## config.mk

```make
export PLATFORM = ihp-sg13g2
export DESIGN_NAME = jtag_tap_oversampled
export DESIGN_NICKNAME = d
export VERILOG_FILES = /design/src/rtl/jtag_tap_pkg.sv /design/src/rtl/jtag_sync_edge.sv /design/src/rtl/jtag_tap_oversampled.sv
export SDC_FILE = /design/constraint.sdc
export NUM_CORES = 1
export LEC_CHECK = 0
export BUFFER_PORTS_ARGS = -buffer_cell sg13g2_buf_2
export CAP_MARGIN = 20
export CORE_ASPECT_RATIO = 0.75
export CORE_UTILIZATION = 51
export CTS_CLUSTER_DIAMETER = 50
export DETAILED_ROUTE_END_ITERATION = 8
export PLACE_DENSITY = 0.83
export SLEW_MARGIN = 5
export SYNTH_ARGS = -nofsm -noshare
export SYNTH_HDL_FRONTEND = slang
export SYNTH_SLANG_ARGS = --single-unit
```

## constraint.sdc

```tcl
create_clock -name clk_in -period 1.33 [get_ports clk_in]
set_clock_uncertainty 0.1 [all_clocks]
set_input_delay 0.266 -clock clk_in [delete_from_list [all_inputs] [get_ports clk_in]]
set_output_delay 0.266 -clock clk_in [all_outputs]
set_load 0.1 [all_outputs]
```

## src/rtl/jtag_tap_pkg.sv

```systemverilog
// jtag_tap_pkg: shared TAP state encoding, IR opcodes and next-state function
package jtag_tap_pkg;
  localparam int IR_W = 5;
  localparam logic [IR_W-1:0] IR_IDCODE  = 5'h01;
  localparam logic [IR_W-1:0] IR_USER    = 5'h11;
  localparam logic [IR_W-1:0] IR_BYPASS  = 5'h1F;
  localparam logic [IR_W-1:0] IR_CAPTURE = 5'b00101;
  typedef enum logic [3:0] {
    TLR, RTI, SEL_DR, CAP_DR, SH_DR, EX1_DR, PAUSE_DR, EX2_DR, UPD_DR,
    SEL_IR, CAP_IR, SH_IR, EX1_IR, PAUSE_IR, EX2_IR, UPD_IR
  } tap_state_e;
  function automatic tap_state_e tap_next(input tap_state_e s, input logic tms);
    case (s)
      TLR:      tap_next = tms ? TLR      : RTI;
      RTI:      tap_next = tms ? SEL_DR   : RTI;
      SEL_DR:   tap_next = tms ? SEL_IR   : CAP_DR;
      CAP_DR:   tap_next = tms ? EX1_DR   : SH_DR;
      SH_DR:    tap_next = tms ? EX1_DR   : SH_DR;
      EX1_DR:   tap_next = tms ? UPD_DR   : PAUSE_DR;
      PAUSE_DR: tap_next = tms ? EX2_DR   : PAUSE_DR;
      EX2_DR:   tap_next = tms ? UPD_DR   : SH_DR;
      UPD_DR:   tap_next = tms ? SEL_DR   : RTI;
      SEL_IR:   tap_next = tms ? TLR      : CAP_IR;
      CAP_IR:   tap_next = tms ? EX1_IR   : SH_IR;
      SH_IR:    tap_next = tms ? EX1_IR   : SH_IR;
      EX1_IR:   tap_next = tms ? UPD_IR   : PAUSE_IR;
      PAUSE_IR: tap_next = tms ? EX2_IR   : PAUSE_IR;
      EX2_IR:   tap_next = tms ? UPD_IR   : SH_IR;
      UPD_IR:   tap_next = tms ? SEL_DR   : RTI;
      default:  tap_next = TLR;
    endcase
  endfunction
endpackage

```

## src/rtl/jtag_sync_edge.sv

```systemverilog
// jtag_sync_edge: synchronizes the JTAG pins into clk_in and detects TCK edges
module jtag_sync_edge #(
  parameter int SYNC_STAGES = 2
) (
  input  logic clk_in,
  input  logic reset,
  input  logic tck,
  input  logic tms,
  input  logic tdi,
  input  logic trst,
  output logic tms_s,
  output logic tdi_s,
  output logic trst_s,
  output logic rise,
  output logic fall
);
  logic [3:0] sync [SYNC_STAGES];
  logic tck_s, tck_hist;
  // pin synchronizer chains {tck,tms,tdi,trst}; trst resets asserted so the TAP starts in TLR
  always_ff @(posedge clk_in or negedge reset)
    if (!reset) begin
      for (int i = 0; i < SYNC_STAGES; i++) sync[i] <= 4'b0100;
      tck_hist <= 1'b0;
    end else begin
      sync[0] <= {tck, tms, tdi, trst};
      for (int i = 1; i < SYNC_STAGES; i++) sync[i] <= sync[i-1];
      tck_hist <= sync[SYNC_STAGES-1][3];
    end
  assign {tck_s, tms_s, tdi_s, trst_s} = sync[SYNC_STAGES-1];
  assign rise = !tck_hist && tck_s;
  assign fall = tck_hist && !tck_s;
endmodule

```

## src/rtl/jtag_tap_oversampled.sv

```systemverilog
// jtag_tap_oversampled: IEEE 1149.1 TAP running in clk_in with oversampled TCK
module jtag_tap_oversampled
  import jtag_tap_pkg::*;
#(
  parameter logic [31:0] IDCODE_VALUE = 32'h2495_11C3,
  parameter int          SYNC_STAGES  = 2,
  parameter int          USER_DR_W    = 41
) (
  input  logic                 clk_in,
  input  logic                 reset,
  input  logic                 jtag_tck,
  input  logic                 jtag_tms,
  input  logic                 jtag_tdi,
  input  logic                 jtag_trst,
  output logic                 jtag_tdo,
  output logic                 jtag_tdo_oe,
  input  logic [USER_DR_W-1:0] user_capture_data,
  output logic [USER_DR_W-1:0] user_update_data,
  output logic                 user_update_valid,
  output logic                 user_capture_strobe,
  output logic [3:0]           tap_state
);
  tap_state_e state;
  logic [IR_W-1:0] ir, ir_sr;
  logic [31:0] idcode_sr;
  logic [USER_DR_W-1:0] user_sr;
  logic bypass_sr, tms_s, tdi_s, trst_s, rise, fall;
  logic sel_id, sel_user, sel_byp, dr_lsb;
  jtag_sync_edge #(.SYNC_STAGES(SYNC_STAGES)) u_sync (
    .clk_in (clk_in),
    .reset  (reset),
    .tck    (jtag_tck),
    .tms    (jtag_tms),
    .tdi    (jtag_tdi),
    .trst   (jtag_trst),
    .tms_s  (tms_s),
    .tdi_s  (tdi_s),
    .trst_s (trst_s),
    .rise   (rise),
    .fall   (fall)
  );
  assign sel_id   = ir == IR_IDCODE;
  assign sel_user = ir == IR_USER;
  assign sel_byp  = ir == IR_BYPASS || !(sel_id || sel_user);
  assign dr_lsb   = sel_id ? idcode_sr[0] : sel_user ? user_sr[0] : bypass_sr;
  assign tap_state   = state;
  assign jtag_tdo_oe = state == SH_IR || state == SH_DR;
  assign user_capture_strobe = rise && trst_s && state == CAP_DR && sel_user;
  // TAP controller: rising events advance state and move shift registers; falling events drive tdo
  always_ff @(posedge clk_in or negedge reset)
    if (!reset) begin
      state             <= TLR;
      ir                <= IR_IDCODE;
      ir_sr             <= '0;
      idcode_sr         <= '0;
      user_sr           <= '0;
      bypass_sr         <= 1'b0;
      jtag_tdo          <= 1'b0;
      user_update_data  <= '0;
      user_update_valid <= 1'b0;
    end else begin
      user_update_valid <= 1'b0;
      if (!trst_s || state == TLR) ir <= IR_IDCODE;
      if (!trst_s) state <= TLR;
      else if (rise) begin
        state <= tap_next(state, tms_s);
        if (state == CAP_IR) ir_sr <= IR_CAPTURE;
        if (state == SH_IR) ir_sr <= {tdi_s, ir_sr[IR_W-1:1]};
        if (state == UPD_IR) ir <= ir_sr;
        if (state == CAP_DR) begin
          if (sel_id) idcode_sr <= IDCODE_VALUE;
          if (sel_user) user_sr <= user_capture_data;
          if (sel_byp) bypass_sr <= 1'b0;
        end
        if (state == SH_DR) begin
          if (sel_id) idcode_sr <= {tdi_s, idcode_sr[31:1]};
          if (sel_user) user_sr <= {tdi_s, user_sr[USER_DR_W-1:1]};
          if (sel_byp) bypass_sr <= tdi_s;
        end
        if (state == UPD_DR && sel_user) begin
          user_update_data  <= user_sr;
          user_update_valid <= 1'b1;
        end
      end else if (fall) jtag_tdo <= state == SH_IR ? ir_sr[0] : dr_lsb;
    end
endmodule

```

==> impl_metrics.py <==
metrics = {
    "pwr": {
        "power.leakage_nw": 557,
        "vdd_drop_max_mv": 11.7,
        "power_frac_comb": 0.041,
        "p_sw_frac": 0.166,
        "switching_power_w": 0.00189,
        "p_int_w": 0.00946,
        "powerDensity_nw_per_um2": 751,
        "power_frac_clock": 0.456,
        "seqPwrFrac": 0.503,
    },
    "sta": {
        "fmax_mhz": 610,
        "tightest_slew_ns": 0.260,
        "hold_viol": 0,
        "fin_ws_ns": -0.309,
        "finalSetupViolCount": 112,
        "drv_fanout": 1,
        "relSlewSlack": 0.896,
        "slew_violations": 0,
        "setup_tns_ns": -13.18,
        "rsz0062_at_grt": "yes",
        "fin_crit_sh": 1.23,
        "min_period_ns": 1.64,
        "holdWs_ns": 0.0328,
    },
    "cells_and_area": {
        "finalNetCount": 837,
        "fin_util": 0.711,
        "finalNonFillerCells": 800,
        "layout_commonest_cell": "dfrbpq_1",
        "final_cell_mix": "dfrbpq_1, o21ai_1, buf_2, buf_8, buf_1",
        "layout-drive-gt1-share": 0.304,
        "antenna_cells": 0,
        "syn_to_final_growth_pct": 35.5,
    },
    "setup_path": {
        "r2r_start": "ir[0]$_DFF_PN1_",
        "arrival_ns": 1.27,
        "critical_path_class": "reg -> out",
        "ff2ff_setup_slack_ns": -0.20,
        "worst-r2r-cell-count": 8,
        "r2r_end": "user_update_data[24]$_DFFE_PN0P_",
        "worst_setup_path_start_kind": "flip-flop",
        "cp_max_fo": 2,
        "end_kind": "output pin",
        "critPathRequiredTime_ns": 0.96,
    },
    "clock_network": {
        "cts_buffers": 49,
        "clk_latency_ns": 0.37,
        "cts_root_buf": "buf_8",
        "clock_sinks": 140,
        "htree_levels": 5,
        "cts_tree": "built",
        "clk_pin_slew_ns": 0.03,
        "cts_buffer_depth": 3,
    },
    "hold_path": {
        "min-delay-start": "user_capture_data[32]",
        "hold_class": "in -> reg",
        "min_path_cells": 3,
        "hold_end": "user_sr[32]$_DFFE_PN0P_",
    },
    "place": {
        "place_hpwl_microns": 16700,
        "gp_congestion": 0.511,
        "port-buffer-count": 95,
        "dp.cells": 699,
        "dp_worst_setup_slack_ns": -0.0719,
    },
    "global_route": {
        "antenna_found_initial": 0,
        "grt_pass1_vias": 5409,
        "grt_max_degree": 17,
        "track_usage": 0.0999,
        "grt_pass1_wl_microns": 38500,
        "overflow": 0,
    },
    "yosys": {
        "yosysUniqueCellTypes": 30,
        "synthTopCellsByArea": "dfrbpq_1, o21ai_1, mux2_1",
        "seq_area_frac_synth": 0.615,
        "synth_area_sq_um": 11100,
        "synth_top_area_frac": 0.615,
        "syn_nets": 602,
        "ys.warnings.count": 1,
        "ys_seq_elements": 140,
        "syn_area_per_cell_sq_um": 20.1,
        "yosysTopAreaCell": "dfrbpq_1",
        "syn_inst": 555,
    },
    "die": {
        "tap-cell-count": 0,
        "die-area_sq_um": 33500,
        "rows": 33,
        "core_area_sq_um": 21300,
        "fp.dieW_microns": 206,
        "num_io_pins": 96,
        "die-height_microns": 163,
        "initial_core_util": 0.524,
    },
    "detailed_routing": {
        "drtIter0Drc": 442,
        "drtAntennaViolNets": 0,
        "routed_wl_microns": 26800,
        "vias": 5455,
        "drc": 0,
        "drt-vias-per-instance": 6.82,
        "firstDrtPassIters": 4,
        "post_drt_wl_per_cell_microns": 33.5,
    },
    "outcome": {
        "violations": "fanout limit, setup timing",
        "outcome": "complete, but fails checks",
    },
    "flow_run": {
        "max-cap-violations": 0,
    },
}
stage by stage:
step | power [W] | instance area [sq um]
2_1_floorplan | 0.00593 | 11400
3_3_place_gp | 0.00611 | 12500
3_5_place_dp | 0.00613 | 12500
4_1_cts | 0.0113 | 14500
5_1_grt | 0.0116 | 15100
6_report | 0.0113 | 15100
logic make-up after synthesis:
family | synth area share
flip-flops | 0.615
multiplexers | 0.0733
AO/OA/AOI/OAI | 0.162
buffers and inverters | 0.0806
XOR/XNOR | 0.00130
AND/OR/NAND/NOR | 0.0677
cells in the mapped netlist:
library cell,number
o21ai_1,123
nor2b_2,1
buf_4,6
nor2b_1,4
mux2_1,45
nor4_2,1
nand3_1,28
buf_16,4
xor2_1,1
a221oi_1,1
a21oi_1,7
a22oi_1,55
a21o_1,1
nor3_2,1
inv_1,49
nor4_1,1
and2_1,6
or4_1,2
nor2_1,9
dfrbpq_1,140
nand2_1,11
or2_1,2
buf_1,26
and4_1,1
buf_2,14
buf_8,2
nor3_1,4
nand2b_1,5
nand3b_1,3
nand4_1,2
area by class of cell:
type / count / area, sq um
clock buffer: 49 / 1500
clock inverter: 12 / 65.3
fill: 781 / 6150
inverter: 49 / 278
multi-input combinational: 314 / 3420
sequential: 140 / 6870
timing repair buffer: 236 / 2970
power groups by stage:
stage                     clock network, W  logic [W]  registers, W
after floorplan                          0   0.000155       0.00578
after global placement                   0   0.000370       0.00574
after detailed placement                 0   0.000385       0.00574
after CTS                          0.00514   0.000413       0.00570
after global routing               0.00537   0.000496       0.00571
final                              0.00518   0.000463       0.00570
what timing repair did:
item	CTS	global route
pin swaps	10	25
hold endpoints to repair	4	0
hold buffers	4	0
setup buffers	18	24
setup endpoints to repair	76	125
gates resized for setup	41	51
layer usage:
metal	global-route usage	part of all wire	wire (microns)
Metal5	0	0.00041	11
Metal4	0.00457	0.063	1690
Metal3	0.150	0.40	10800
Metal2	0.257	0.53	14300
worst max-delay path by stage:
stage,startpoint,end,slack (ns),cells past startpoint
4_1_cts,ir[3]$_DFF_PN0_,user_capture_strobe,-0.27,5
5_1_grt,ir[0]$_DFF_PN1_,user_capture_strobe,-0.38,5
3_5_place_dp,ir[3]$_DFF_PN0_,user_sr[13]$_DFFE_PN0P_,-0.07,7
3_3_place_gp,ir[3]$_DFF_PN0_,user_update_data[16]$_DFFE_PN0P_,0.04,6
6_report,ir[0]$_DFF_PN1_,user_capture_strobe,-0.31,5
2_1_floorplan,tap_state[0]$_DFFE_PN0P_,user_capture_strobe,-0.27,8
registers in the layout, summed over array words and instances, names as in the netlist:
signal	count
u_sync.tck_hist	1
u_sync.tms_s	1
user_sr	41
tap_state	4
idcode_sr	32
ir_sr	5
u_sync.sync	5
u_sync.tdi_s	1
user_update_data	41
u_sync.trst_s	1
bypass_sr	1
user_update_valid	1
ir	5
jtag_tdo	1
critical path: stages (launching register included):
cell and delay, ns:
dfrbpq_2 0.19, nor4_2 0.15, nand4_1 0.18, buf_2 0.14, nor2_2 0.12, buf_16 0.12
(Power assumes the default switching activity.)
